--- config.mk ---
export PLATFORM = ihp-sg13g2
export DESIGN_NAME = switch_sched
export DESIGN_NICKNAME = d
export VERILOG_FILES = /design/src/rtl/switch_sched_pkg.sv /design/src/rtl/switch_sched_rr_alloc.sv /design/src/rtl/switch_sched.sv
export SDC_FILE = /design/constraint.sdc
export NUM_CORES = 1
export LEC_CHECK = 0
export BUFFER_PORTS_ARGS = -buffer_cell sg13g2_buf_1
export CAP_MARGIN = 20
export CELL_PAD_IN_SITES_DETAIL_PLACEMENT = 0
export CELL_PAD_IN_SITES_GLOBAL_PLACEMENT = 1
export CORE_ASPECT_RATIO = 0.5
export CORE_MARGIN = 25
export CORE_UTILIZATION = 35
export CTS_CLUSTER_SIZE = 8
export DETAILED_ROUTE_END_ITERATION = 16
export PLACE_DENSITY = 0.7
export SLEW_MARGIN = 25
export SYNTH_ARGS = -nofsm -noshare
export SYNTH_HDL_FRONTEND = slang
export SYNTH_SLANG_ARGS = --single-unit
--- constraint.sdc ---
create_clock -name clk -period 5 [get_ports clk]
set_input_delay 0.25 -clock clk [delete_from_list [all_inputs] [get_ports clk]]
set_output_delay 0.25 -clock clk [all_outputs]
set_load 0.05 [all_outputs]
--- src/rtl/switch_sched_pkg.sv ---
// Shared types and constants for the 4-port crossbar burst scheduler.
package switch_sched_pkg;

  localparam int NUM_PORTS    = 4;
  localparam int SEL_W        = $clog2(NUM_PORTS);
  localparam int LEN_W        = 4;
  localparam int STARVE_LIMIT = 15;

  typedef logic [NUM_PORTS-1:0] port_mask_t;
  typedef logic [LEN_W-1:0]     burst_len_t;

  typedef enum logic {
    IDLE = 1'b0,
    XFER = 1'b1
  } sched_state_e;

endpackage

--- src/rtl/switch_sched_rr_alloc.sv ---
// Combinational masked round-robin allocator: all-or-nothing multicast grants,
// priority inputs scanned first with their outputs reserved against later inputs.
module switch_sched_rr_alloc
  import switch_sched_pkg::*;
(
  input  logic [NUM_PORTS-1:0]           i_req,
  input  logic [NUM_PORTS*NUM_PORTS-1:0] i_masks,
  input  logic [NUM_PORTS-1:0]           i_free,
  input  logic [NUM_PORTS-1:0]           i_prio,
  input  logic [SEL_W-1:0]               i_ptr,
  output logic [NUM_PORTS-1:0]           o_grant,
  output logic [SEL_W-1:0]               o_next_ptr
);

  port_mask_t w_avail;
  port_mask_t w_mask;
  logic       w_found;
  int         w_idx;

  always_comb begin
    w_avail    = i_free;
    w_mask     = '0;
    w_found    = 1'b0;
    w_idx      = 0;
    o_grant    = '0;
    o_next_ptr = i_ptr;
    // Pass 0 scans starved inputs, pass 1 the rest; a starved loser still holds its outputs.
    for (int pass = 0; pass < 2; pass++) begin
      for (int k = 0; k < NUM_PORTS; k++) begin
        w_idx = (int'(i_ptr) + k) % NUM_PORTS;
        if (i_req[w_idx] && (i_prio[w_idx] == (pass == 0))) begin
          w_mask = i_masks[w_idx*NUM_PORTS +: NUM_PORTS];
          if ((w_mask & ~w_avail) == '0) begin
            o_grant[w_idx] = 1'b1;
            w_avail        = w_avail & ~w_mask;
          end else if (pass == 0) begin
            w_avail = w_avail & ~w_mask;
          end
        end
      end
    end
    for (int k = 0; k < NUM_PORTS; k++) begin
      w_idx = (int'(i_ptr) + k) % NUM_PORTS;
      if (!w_found && o_grant[w_idx]) begin
        w_found    = 1'b1;
        o_next_ptr = SEL_W'((w_idx + 1) % NUM_PORTS);
      end
    end
  end

endmodule

--- src/rtl/switch_sched.sv ---
// Burst-level crossbar scheduler: holds input->output connections for whole packets.
// Optional starvation guard enabled by defining SCHED_STARVE_GUARD_EN.
module switch_sched
  import switch_sched_pkg::*;
(
  input  logic                           clk,
  input  logic                           rst_n,
  input  logic [NUM_PORTS*NUM_PORTS-1:0] i_req_dst,
  input  logic [NUM_PORTS*LEN_W-1:0]     i_req_len,
  input  logic [NUM_PORTS-1:0]           i_out_ready,
  output logic [NUM_PORTS-1:0]           o_pop,
  output logic [NUM_PORTS*SEL_W-1:0]     o_mux_sel,
  output logic [NUM_PORTS-1:0]           o_active,
  output logic [NUM_PORTS-1:0]           o_busy
);

  sched_state_e                 r_state     [NUM_PORTS];
  sched_state_e                 w_state_nxt [NUM_PORTS];
  burst_len_t                   r_cnt       [NUM_PORTS];
  port_mask_t                   r_dst       [NUM_PORTS];
  port_mask_t                   r_active, w_active_nxt;
  logic [NUM_PORTS*SEL_W-1:0]   r_sel, w_sel_nxt;
  logic [SEL_W-1:0]             r_ptr, w_ptr_nxt;
  port_mask_t                   w_req, w_grant, w_pop, w_last, w_prio;

  always_comb begin
    w_req  = '0;
    w_pop  = '0;
    w_last = '0;
    o_busy = '0;
    for (int i = 0; i < NUM_PORTS; i++) begin
      w_req[i]  = (r_state[i] == IDLE) && (i_req_dst[i*NUM_PORTS +: NUM_PORTS] != '0);
      // A multicast beat moves only when every latched destination is ready.
      w_pop[i]  = (r_state[i] == XFER) && ((r_dst[i] & ~i_out_ready) == '0);
      w_last[i] = w_pop[i] && (r_cnt[i] == '0);
      o_busy[i] = (r_state[i] == XFER);
    end
  end

  switch_sched_rr_alloc u_alloc (
    .i_req      (w_req),
    .i_masks    (i_req_dst),
    .i_free     (~r_active),
    .i_prio     (w_prio),
    .i_ptr      (r_ptr),
    .o_grant    (w_grant),
    .o_next_ptr (w_ptr_nxt)
  );

`ifdef SCHED_STARVE_GUARD_EN
  localparam int WAIT_W = $clog2(STARVE_LIMIT + 1);
  logic [WAIT_W-1:0] r_wait [NUM_PORTS];

  always_ff @(posedge clk or negedge rst_n) begin
    if (!rst_n) begin
      for (int i = 0; i < NUM_PORTS; i++) r_wait[i] <= '0;
    end else begin
      for (int i = 0; i < NUM_PORTS; i++) begin
        if (w_grant[i])
          r_wait[i] <= '0;
        else if (w_req[i] && (r_wait[i] != WAIT_W'(STARVE_LIMIT)))
          r_wait[i] <= r_wait[i] + 1'b1;
      end
    end
  end

  always_comb begin
    w_prio = '0;
    for (int i = 0; i < NUM_PORTS; i++) w_prio[i] = (r_wait[i] == WAIT_W'(STARVE_LIMIT));
  end
`else
  assign w_prio = '0;
`endif

  always_comb begin
    for (int i = 0; i < NUM_PORTS; i++) begin
      w_state_nxt[i] = r_state[i];
      case (r_state[i])
        IDLE:    if (w_grant[i]) w_state_nxt[i] = XFER;
        XFER:    if (w_last[i])  w_state_nxt[i] = IDLE;
        default: w_state_nxt[i] = IDLE;
      endcase
    end
  end

  always_ff @(posedge clk or negedge rst_n) begin
    if (!rst_n) begin
      for (int i = 0; i < NUM_PORTS; i++) r_state[i] <= IDLE;
    end else begin
      for (int i = 0; i < NUM_PORTS; i++) r_state[i] <= w_state_nxt[i];
    end
  end

  // Releases and grants never touch the same output in one cycle: grants need free outputs.
  always_comb begin
    w_active_nxt = r_active;
    w_sel_nxt    = r_sel;
    for (int i = 0; i < NUM_PORTS; i++) begin
      if (w_last[i]) w_active_nxt = w_active_nxt & ~r_dst[i];
    end
    for (int i = 0; i < NUM_PORTS; i++) begin
      for (int o = 0; o < NUM_PORTS; o++) begin
        if (w_grant[i] && i_req_dst[i*NUM_PORTS + o]) begin
          w_active_nxt[o]                = 1'b1;
          w_sel_nxt[o*SEL_W +: SEL_W]    = SEL_W'(i);
        end
      end
    end
  end

  always_ff @(posedge clk or negedge rst_n) begin
    if (!rst_n) begin
      r_active <= '0;
      r_sel    <= '0;
      r_ptr    <= '0;
      for (int i = 0; i < NUM_PORTS; i++) begin
        r_cnt[i] <= '0;
        r_dst[i] <= '0;
      end
    end else begin
      r_active <= w_active_nxt;
      r_sel    <= w_sel_nxt;
      if (w_grant != '0) r_ptr <= w_ptr_nxt;
      for (int i = 0; i < NUM_PORTS; i++) begin
        if (w_grant[i]) begin
          r_cnt[i] <= i_req_len[i*LEN_W +: LEN_W];
          r_dst[i] <= i_req_dst[i*NUM_PORTS +: NUM_PORTS];
        end else if (w_pop[i] && (r_cnt[i] != '0)) begin
          r_cnt[i] <= r_cnt[i] - 1'b1;
        end
      end
    end
  end

  assign o_pop     = w_pop;
  assign o_active  = r_active;
  assign o_mux_sel = r_sel;

endmodule

==> results of run 1 <==
how the worst max path moves through the flow:
stage / endpoint / slack [ns]
floorplan: r_cnt[1] / 2.58
global placement: r_cnt[10] / 1.47
detailed placement: r_cnt[9] / 1.29
CTS: r_cnt[9] / 1.30
global route: r_cnt[3] / 0.95
finish: r_cnt[9] / 1.25
layer usage:
metal | part of all wire, % | up-vias | GRT usage (%)
Metal1 | - | 1918 | -
Metal4 | 2.7 | 2 | 0
Metal5 | 0.59 | - | 0
Metal2 | 49 | 1780 | 14.0
Metal3 | 48 | 70 | 10.5
area by class of cell:
class / instances / area, sq um
clock buffer: 9 / 212
clock inverter: 6 / 32.7
fill: 1324 / 12400
multi-input combinational: 351 / 4090
timing repair buffer: 98 / 711
inverter: 41 / 223
sequential: 50 / 2450
Yosys cell counts (14+ instances only):
cell type,n,area [sq um]
o21ai_1,53,481
a221oi_1,23,334
and2_1,26,236
a22oi_1,19,206
nand2_1,28,203
nand2b_1,14,127
mux2_1,26,472
a21oi_1,15,136
nor2_1,25,181
dfrbpq_1,50,2450
nor2b_1,21,191
inv_1,41,223
nor4_1,14,152
where the power goes:
group	total [mW]	internal, mW	switching, mW
combinational	1.27	0.533	0.736
sequential	0.945	0.829	0.116
clock	0.239	0.136	0.103
total	2.45	1.50	0.954
flip-flops by register name, indices dropped and copies added (netlist names):
signal     cells
r_cnt         16
o_mux_sel      8
r_ptr          2
o_busy         4
r_dst         16
o_active       4
worst max-delay path, delay by kind of cell, from the launching register on:
family / cells / cell delay, ns
and+or+nand+nor: 2 / 0.29
DFF: 1 / 0.22
muxes: 2 / 0.56
AOI/OAI and AO/OA: 6 / 1.07
buffers and inverters: 7 / 1.48
per-stage QoR:
| stage | hold slack (ns) | worst slack [ns] | instances | utilization [%] |
|---|---|---|---|---|
| final | 0.254 | 1.25 | 555 | 38.3 |
| after global routing | 0.240 | 0.954 | 555 | 38.3 |
| after global placement | 0.291 | 1.47 | 540 | 37.1 |
| after detailed placement | 0.290 | 1.29 | 540 | 37.1 |
| after CTS | 0.239 | 1.30 | 555 | 38.3 |
| after floorplan | 0.273 | 2.58 | 486 | - |
logic make-up (layout without fill, tap and decap cells):
group	Yosys count	in the layout
AND/OR/NAND/NOR	180	180
AO/OA/AOI/OAI	123	123
buffers and inverters	85	154
flip-flops	50	50
multiplexers	38	38
XOR/XNOR	10	10
==> summary.md, run 1 <==
| Metric | Value |
|---|---|
| Largest family of logic cells by synthesized area | `simple AND/OR/NAND/NOR gates` |
| Drt first pass iters | `4` |
| Fraction of the mapped netlist area in simple logic gates | `22.8%` |
| Design Area, Final | `7710 sq um` |
| Post-synthesis compound-gate area fraction | `17.9%` |
| Share of cells above drive strength 1 | `2.34%` |
| DRT Metal2 WL | `8840 um` |
| Outcome | `completed` |
| CTS clk-pin slew, worst paths | `0.03 ns` |
| Critical path data arrival time | `3.80 ns` |
| Crit end category | `flop` |
| Most frequent cells in the layout | `buf_1 (98), o21ai_1 (53), dfrbpq_1 (50), inv_1 (47), nand2_1 (28)` |
| Die W | `255 um` |
| FP Rows | `26` |
| Xor and xnor area share after synthesis | `1.96%` |
| Port-buffer cells | `57` |
| Clock Latency Late Sink | `0.17 ns` |
| Worst path slowest cell | `mux4_1` |
| Static leakage | `802 nW` |
| Hold Path Cell Cnt | `3` |
| CP Max Fanout | `8` |
| Largest net degree at the start of global routing | `9` |
| Routed Antenna Nets | `0` |
| Mapped Area | `7390 sq um` |
| Reg2Reg Depth | `17` |
| Max Clk Rate | `267 MHz` |
| Top FF cell, synth | `dfrbpq_1` |
| #FFs+latches synth | `50` |
| DR WL Metal3 | `8570 um` |
| HP Class | `in -> reg` |
| Most frequent CP cell | `buf_1` |
| Startpoint Class | `flop` |
| Final TNS setup | `0 ns` |
| Crit Path Class | `reg -> reg` |
| DRC | `0` |
| Ant. Diodes | `0` |
| Worst Tran Pin Value | `0.527 ns` |
| Syn Area/Cell | `15.2 sq um` |
| I/O Pins | `58` |
| Setup Fix Bufs, Post-CTS | `0` |
| Setup violators final | `0` |
| Reg2Reg Setup Slack | `1.25 ns` |
| Worst r2r dst | `r_cnt[9]` |
| Syn_nets | `524` |
| CTS buffer count | `9` |
| Initial antenna violation count | `0` |
| Metal4 wire len | `480 um` |
| Period utilisation layout | `74.9%` |
| Nets | `589` |
| DR vias | `3770` |
| Max Slew Vio Count | `0` |
| Most common cell after layout, fill and taps aside | `buf_1` |
| Initial Utilization | `36.7%` |
| Pwr per Cell Area | `318 nW/um^2` |
| Detail Placement HPWL | `15000 um` |
| DRT iter0 DRCs | `236` |
| CTS Sinks | `50` |
| Distinct cells, synth | `35` |
| Max stage delay on crit path | `0.35 ns` |
| Die height | `153 um` |
| Die ar. | `39000 sq um` |
| Mapped Cells | `486` |
| Vias in the first global route | `3923` |
| Worst EP required | `5.05 ns` |
| Clock Tree Root | `buf_8` |
| GR Util All Layers | `6.05%` |
| Clock Skew | `0.00515 ns` |
| Max-capacitance violation count | `0` |
| Pins over their fanout limit | `0` |
| Post-cts resize count | `0` |
| Tap cell count | `0` |
| Post-synthesis sequential area ratio | `33.2%` |
| Core area | `20100 sq um` |
| Via/cell ratio | `6.79` |
| Critical path origin | `r_ptr[0]` |
| Post-CTS Hold Fix Bufs | `0` |
| Synth-to-layout area growth | `4.42%` |
| Global-route wire length before repair | `27500 um` |
| H-tree Lvls | `3` |
| Routed len/inst | `32.4 um` |
| Fin. Hold Viols | `0` |
| Crit-path cells | `buf_1 > buf_1 > buf_1 > buf_1 > mux4_1 > nand2_1 > nand4_1 > a221oi_1 > a21o_1 > a221oi_1 > buf_1 > a221oi_1 > buf_1 > a21oi_2 > o21ai_1 > buf_1 > mux2_1` |
| DRT Wirelength | `18000 um` |
| CTS tree | `done` |
| RSZ-0062 raised after global routing | `no` |
| Peak VDD IR | `3.26 mV` |
| Slew Limit Headroom | `79.0%` |
| Total of warnings raised by yosys | `1` |
| Hold Crit Start | `i_req_len[0]` |
| Hold Path Sink | `r_cnt[12]` |
| Area after DPL | `7470 sq um` |
| Critical R2R Launch | `r_ptr[0]` |
| Tmin final | `3.75 ns` |
| CTS Buffer Depth | `2` |
| Final RePlAce weighted congestion | `0.480` |
| Mux contribution to synthesized area | `12.6%` |
| Total Power | `2.45 mW` |
| Grt ovf | `0` |
Power figures use the tool's default switching activity.
==> run 2, diff against run 1 <==
- ABC_AREA: not set -> 1
- PLACE_DENSITY: 0.7 -> 0.75
- clock period: 5 -> 3.11 ns (I/O delays scaled with it)
==> run 2 against run 1 <==
Against the previous run: die area down 6.6%; sequential share of layout area up 2.0 points; core utilization up 0.97 points; combinational power up 50%; largest power group unchanged; sequential power up 58%; synthesized cell count up 9.1%; critical path type unchanged.
==> summary.md, run 2 <==
| Metric | Value |
|---|---|
| Outcome | `completed` |
| Post-CTS Hold Fix Bufs | `0 (unchanged)` |
| Post-synthesis sequential area ratio | `36.4% (+3.2 points)` |
| Slew Limit Headroom | `90.3% (+11 points)` |
| Tap cell count | `0 (unchanged)` |
| Cell accounting for the most synthesized area | `dfrbpq_1` |
| Ant. Diodes | `0 (unchanged)` |
| Grt ovf | `0 (unchanged)` |
| Setup violators final | `0 (unchanged)` |
| Post-route setup slack | `0.397 ns (-0.856 ns)` |
| HP Class | `in -> reg` |
| Final RePlAce weighted congestion | `0.464 (-3.5%)` |
| CTS Buffer Depth | `2 (unchanged)` |
| Synth-to-layout area growth | `7.74%` |
| Largest net degree at the start of global routing | `9 (unchanged)` |
| Synth top area cells | `dfrbpq_1 (36%), nand2_1 (11%), o21ai_1 (6.5%), nand3_1 (6.3%), inv_1 (5.6%)` |
| Nets | `648 (+10%)` |
| Routed Antenna Nets | `0 (unchanged)` |
| Setup Fix Bufs, Post-CTS | `0 (unchanged)` |
| Syn Area/Cell | `12.7 sq um (-16%)` |
| Max-capacitance violation count | `0 (unchanged)` |
| Top FF cell, synth | `dfrbpq_1` |
| Area after DPL | `7010 sq um (-6.2%)` |
| Fin. Hold Viols | `0 (unchanged)` |
| Top-area cell type share of the netlist area | `36.4% (+3.2 points)` |
| Die W | `246 um (-3.7%)` |
| Most frequent cell after synthesis | `nand2_1` |
| DRC | `0 (unchanged)` |
| Reg2Reg Depth | `23 (+6)` |
| Clock Skew | `0.00481 ns (-0.000348 ns)` |
| Routed len/inst | `24.8 um (-24%)` |
| Worst EP required | `3.16 ns (-1.89 ns)` |
| CTS Sinks | `50 (unchanged)` |
| Most common cell after layout, fill and taps aside | `nand2_1` |
| Port-buffer cells | `57 (unchanged)` |
| #FFs+latches synth | `50 (unchanged)` |
| Drt first pass iters | `4 (unchanged)` |
| Pwr per Cell Area | `522 nW/um^2 (+64%)` |
| Post-cts resize count | `0 (unchanged)` |
| Crit Path Class | `reg -> reg` |
| Via/cell ratio | `5.83 (-14%)` |
| DRT Wirelength | `15200 um (-16%)` |
| Final TNS setup | `0 ns (unchanged)` |
| CP Max Fanout | `8 (unchanged)` |
| Critical path data arrival time | `2.77 ns (-1.03 ns)` |
| Syn_nets | `568 (+8.4%)` |
| Distinct cells, synth | `29 (-17%)` |
| Synth top cells by count | `nand2_1 (98), inv_1 (69), dfrbpq_1 (50)` |
| Dpl ws | `0.425 ns (-0.863 ns)` |
| Peak VDD IR | `7.49 mV (+130%)` |
| Static leakage | `723 nW (-9.9%)` |
| Mapped Cells | `530 (+9.1%)` |
| Max Clk Rate | `369 MHz (+38%)` |
| Period utilisation layout | `87.3% (+12 points)` |
| Share of cells above drive strength 1 | `8.96% (+6.6 points)` |
| CTS clk-pin slew, worst paths | `0.03 ns (about the same)` |
| Vias in the first global route | `3741 (-4.6%)` |
| Core area | `18500 sq um (-8.4%)` |
| Die height | `148 um (-3.1%)` |
| DR vias | `3580 (-5.0%)` |
| DR WL Metal3 | `6440 um (-25%)` |
| Clock Latency Late Sink | `0.17 ns (about the same)` |
| GR Util All Layers | `5.58% (-0.47 points)` |
| Initial antenna violation count | `0 (unchanged)` |
| Most frequent cells in the layout | `nand2_1 (98), buf_1 (81), inv_1 (75), dfrbpq_1 (50), nor2_1 (49)` |
| Max Slew Vio Count | `0 (unchanged)` |
| Global-route wire length before repair | `23900 um (-13%)` |
| Die ar. | `36400 sq um (-6.6%)` |
| DRT Metal2 WL | `8400 um (-4.9%)` |
| Pins over their fanout limit | `0 (unchanged)` |
| Worst hold slack | `0.155 ns (-0.0991 ns)` |
| Clock Tree Root | `buf_8` |
| RSZ-0062 raised after global routing | `no` |
| FP Rows | `25 (-3.8%)` |
| Hold Path Cell Cnt | `3 (unchanged)` |
| CTS buffer count | `9 (unchanged)` |
| Mapped Area | `6730 sq um (-8.9%)` |
| Total of warnings raised by yosys | `1 (unchanged)` |
| Initial Utilization | `36.5% (-0.23 points)` |
| Metal4 wire len | `354 um (-26%)` |
| CTS tree | `done` |
| DRT iter0 DRCs | `256 (+8.5%)` |
| H-tree Lvls | `3 (unchanged)` |
| Worst Tran Pin Value | `0.243 ns (-0.283 ns)` |
| Detail Placement HPWL | `12900 um (-14%)` |
| Startpoint Class | `flop` |
| Design Area, Final | `7250 sq um (-6.0%)` |
| I/O Pins | `58 (unchanged)` |
| Tmin final | `2.71 ns (-1.03 ns)` |
| Total Power | `3.79 mW (+54%)` |
| Crit end category | `flop` |
## run 2: per-stage QoR
stage / util [%] / std cells
finish: 39.3 / 614
floorplan: - / 530
detailed placement: 37.9 / 599
global placement: 37.9 / 599
global route: 39.3 / 614
CTS: 39.3 / 614
## run 2: power by group
group	internal [mW]	total (mW)	switching, mW
logic	0.656	1.91	1.25
clock network	0.219	0.384	0.165
registers	1.34	1.49	0.151
total	2.22	3.79	1.57
## run 2: worst max-delay path: stages (launching register included)
cell and delay [ns]:
dfrbpq_1 0.24, buf_1 0.19, nor2_2 0.12, nor2_2 0.15
buf_1 0.20, nor2_1 0.08, a21oi_2 0.08, inv_1 0.04
nand2_1 0.05, nand2_2 0.06, nor3_2 0.12, nand2_2 0.09
o21ai_1 0.15, nand2_2 0.11, nand4_1 0.07, a21oi_1 0.08
nor2_2 0.10, nand3_1 0.11, nand2_2 0.07, buf_1 0.17
buf_1 0.16, nor2_2 0.06, nand2_1 0.04, nand3_1 0.06
## run 2: path summary, 6_finish.rpt
check,from,end,slack (ns)
min in group asynchronous,rst_n,r_cnt[9],0.20
min reg2reg,o_mux_sel[1],o_mux_sel[1],0.30
max in group asynchronous,rst_n,r_cnt[8],2.14
max reg2reg,r_ptr[1],r_cnt[13],0.40
max,r_ptr[1],r_cnt[13],0.40
min,i_req_len[0],r_cnt[12],0.15
## run 2: cell type report
type	instances	area, sq um
clock buffers	9	212
repair buffers	81	588
fillers	1229	11200
clock inverters	6	32.7
inverters	73	423
multi-input cells	395	3550
flip-flops and latches	50	2450
## run 2: kinds of logic (layout without fill, tap and decap cells)
| group | Yosys count | count (layout) | share of synthesized area, % |
|---|---|---|---|
| AO/OA/AOI/OAI | 96 | 96 | 13.9 |
| XOR/XNOR | 9 | 9 | 1.94 |
| buffers and inverters | 85 | 169 | 10.9 |
| flip-flops | 50 | 50 | 36.4 |
| AND/OR/NAND/NOR | 290 | 290 | 36.9 |
## run 2: metal layers
layer | global-route usage, % | vias up | part of all wire, %
Metal1 | - | 1908 | -
Metal2 | 14.2 | 1601 | 55
Metal5 | 0 | - | 0
Metal4 | 0 | 0 | 2.3
Metal3 | 8.75 | 71 | 42
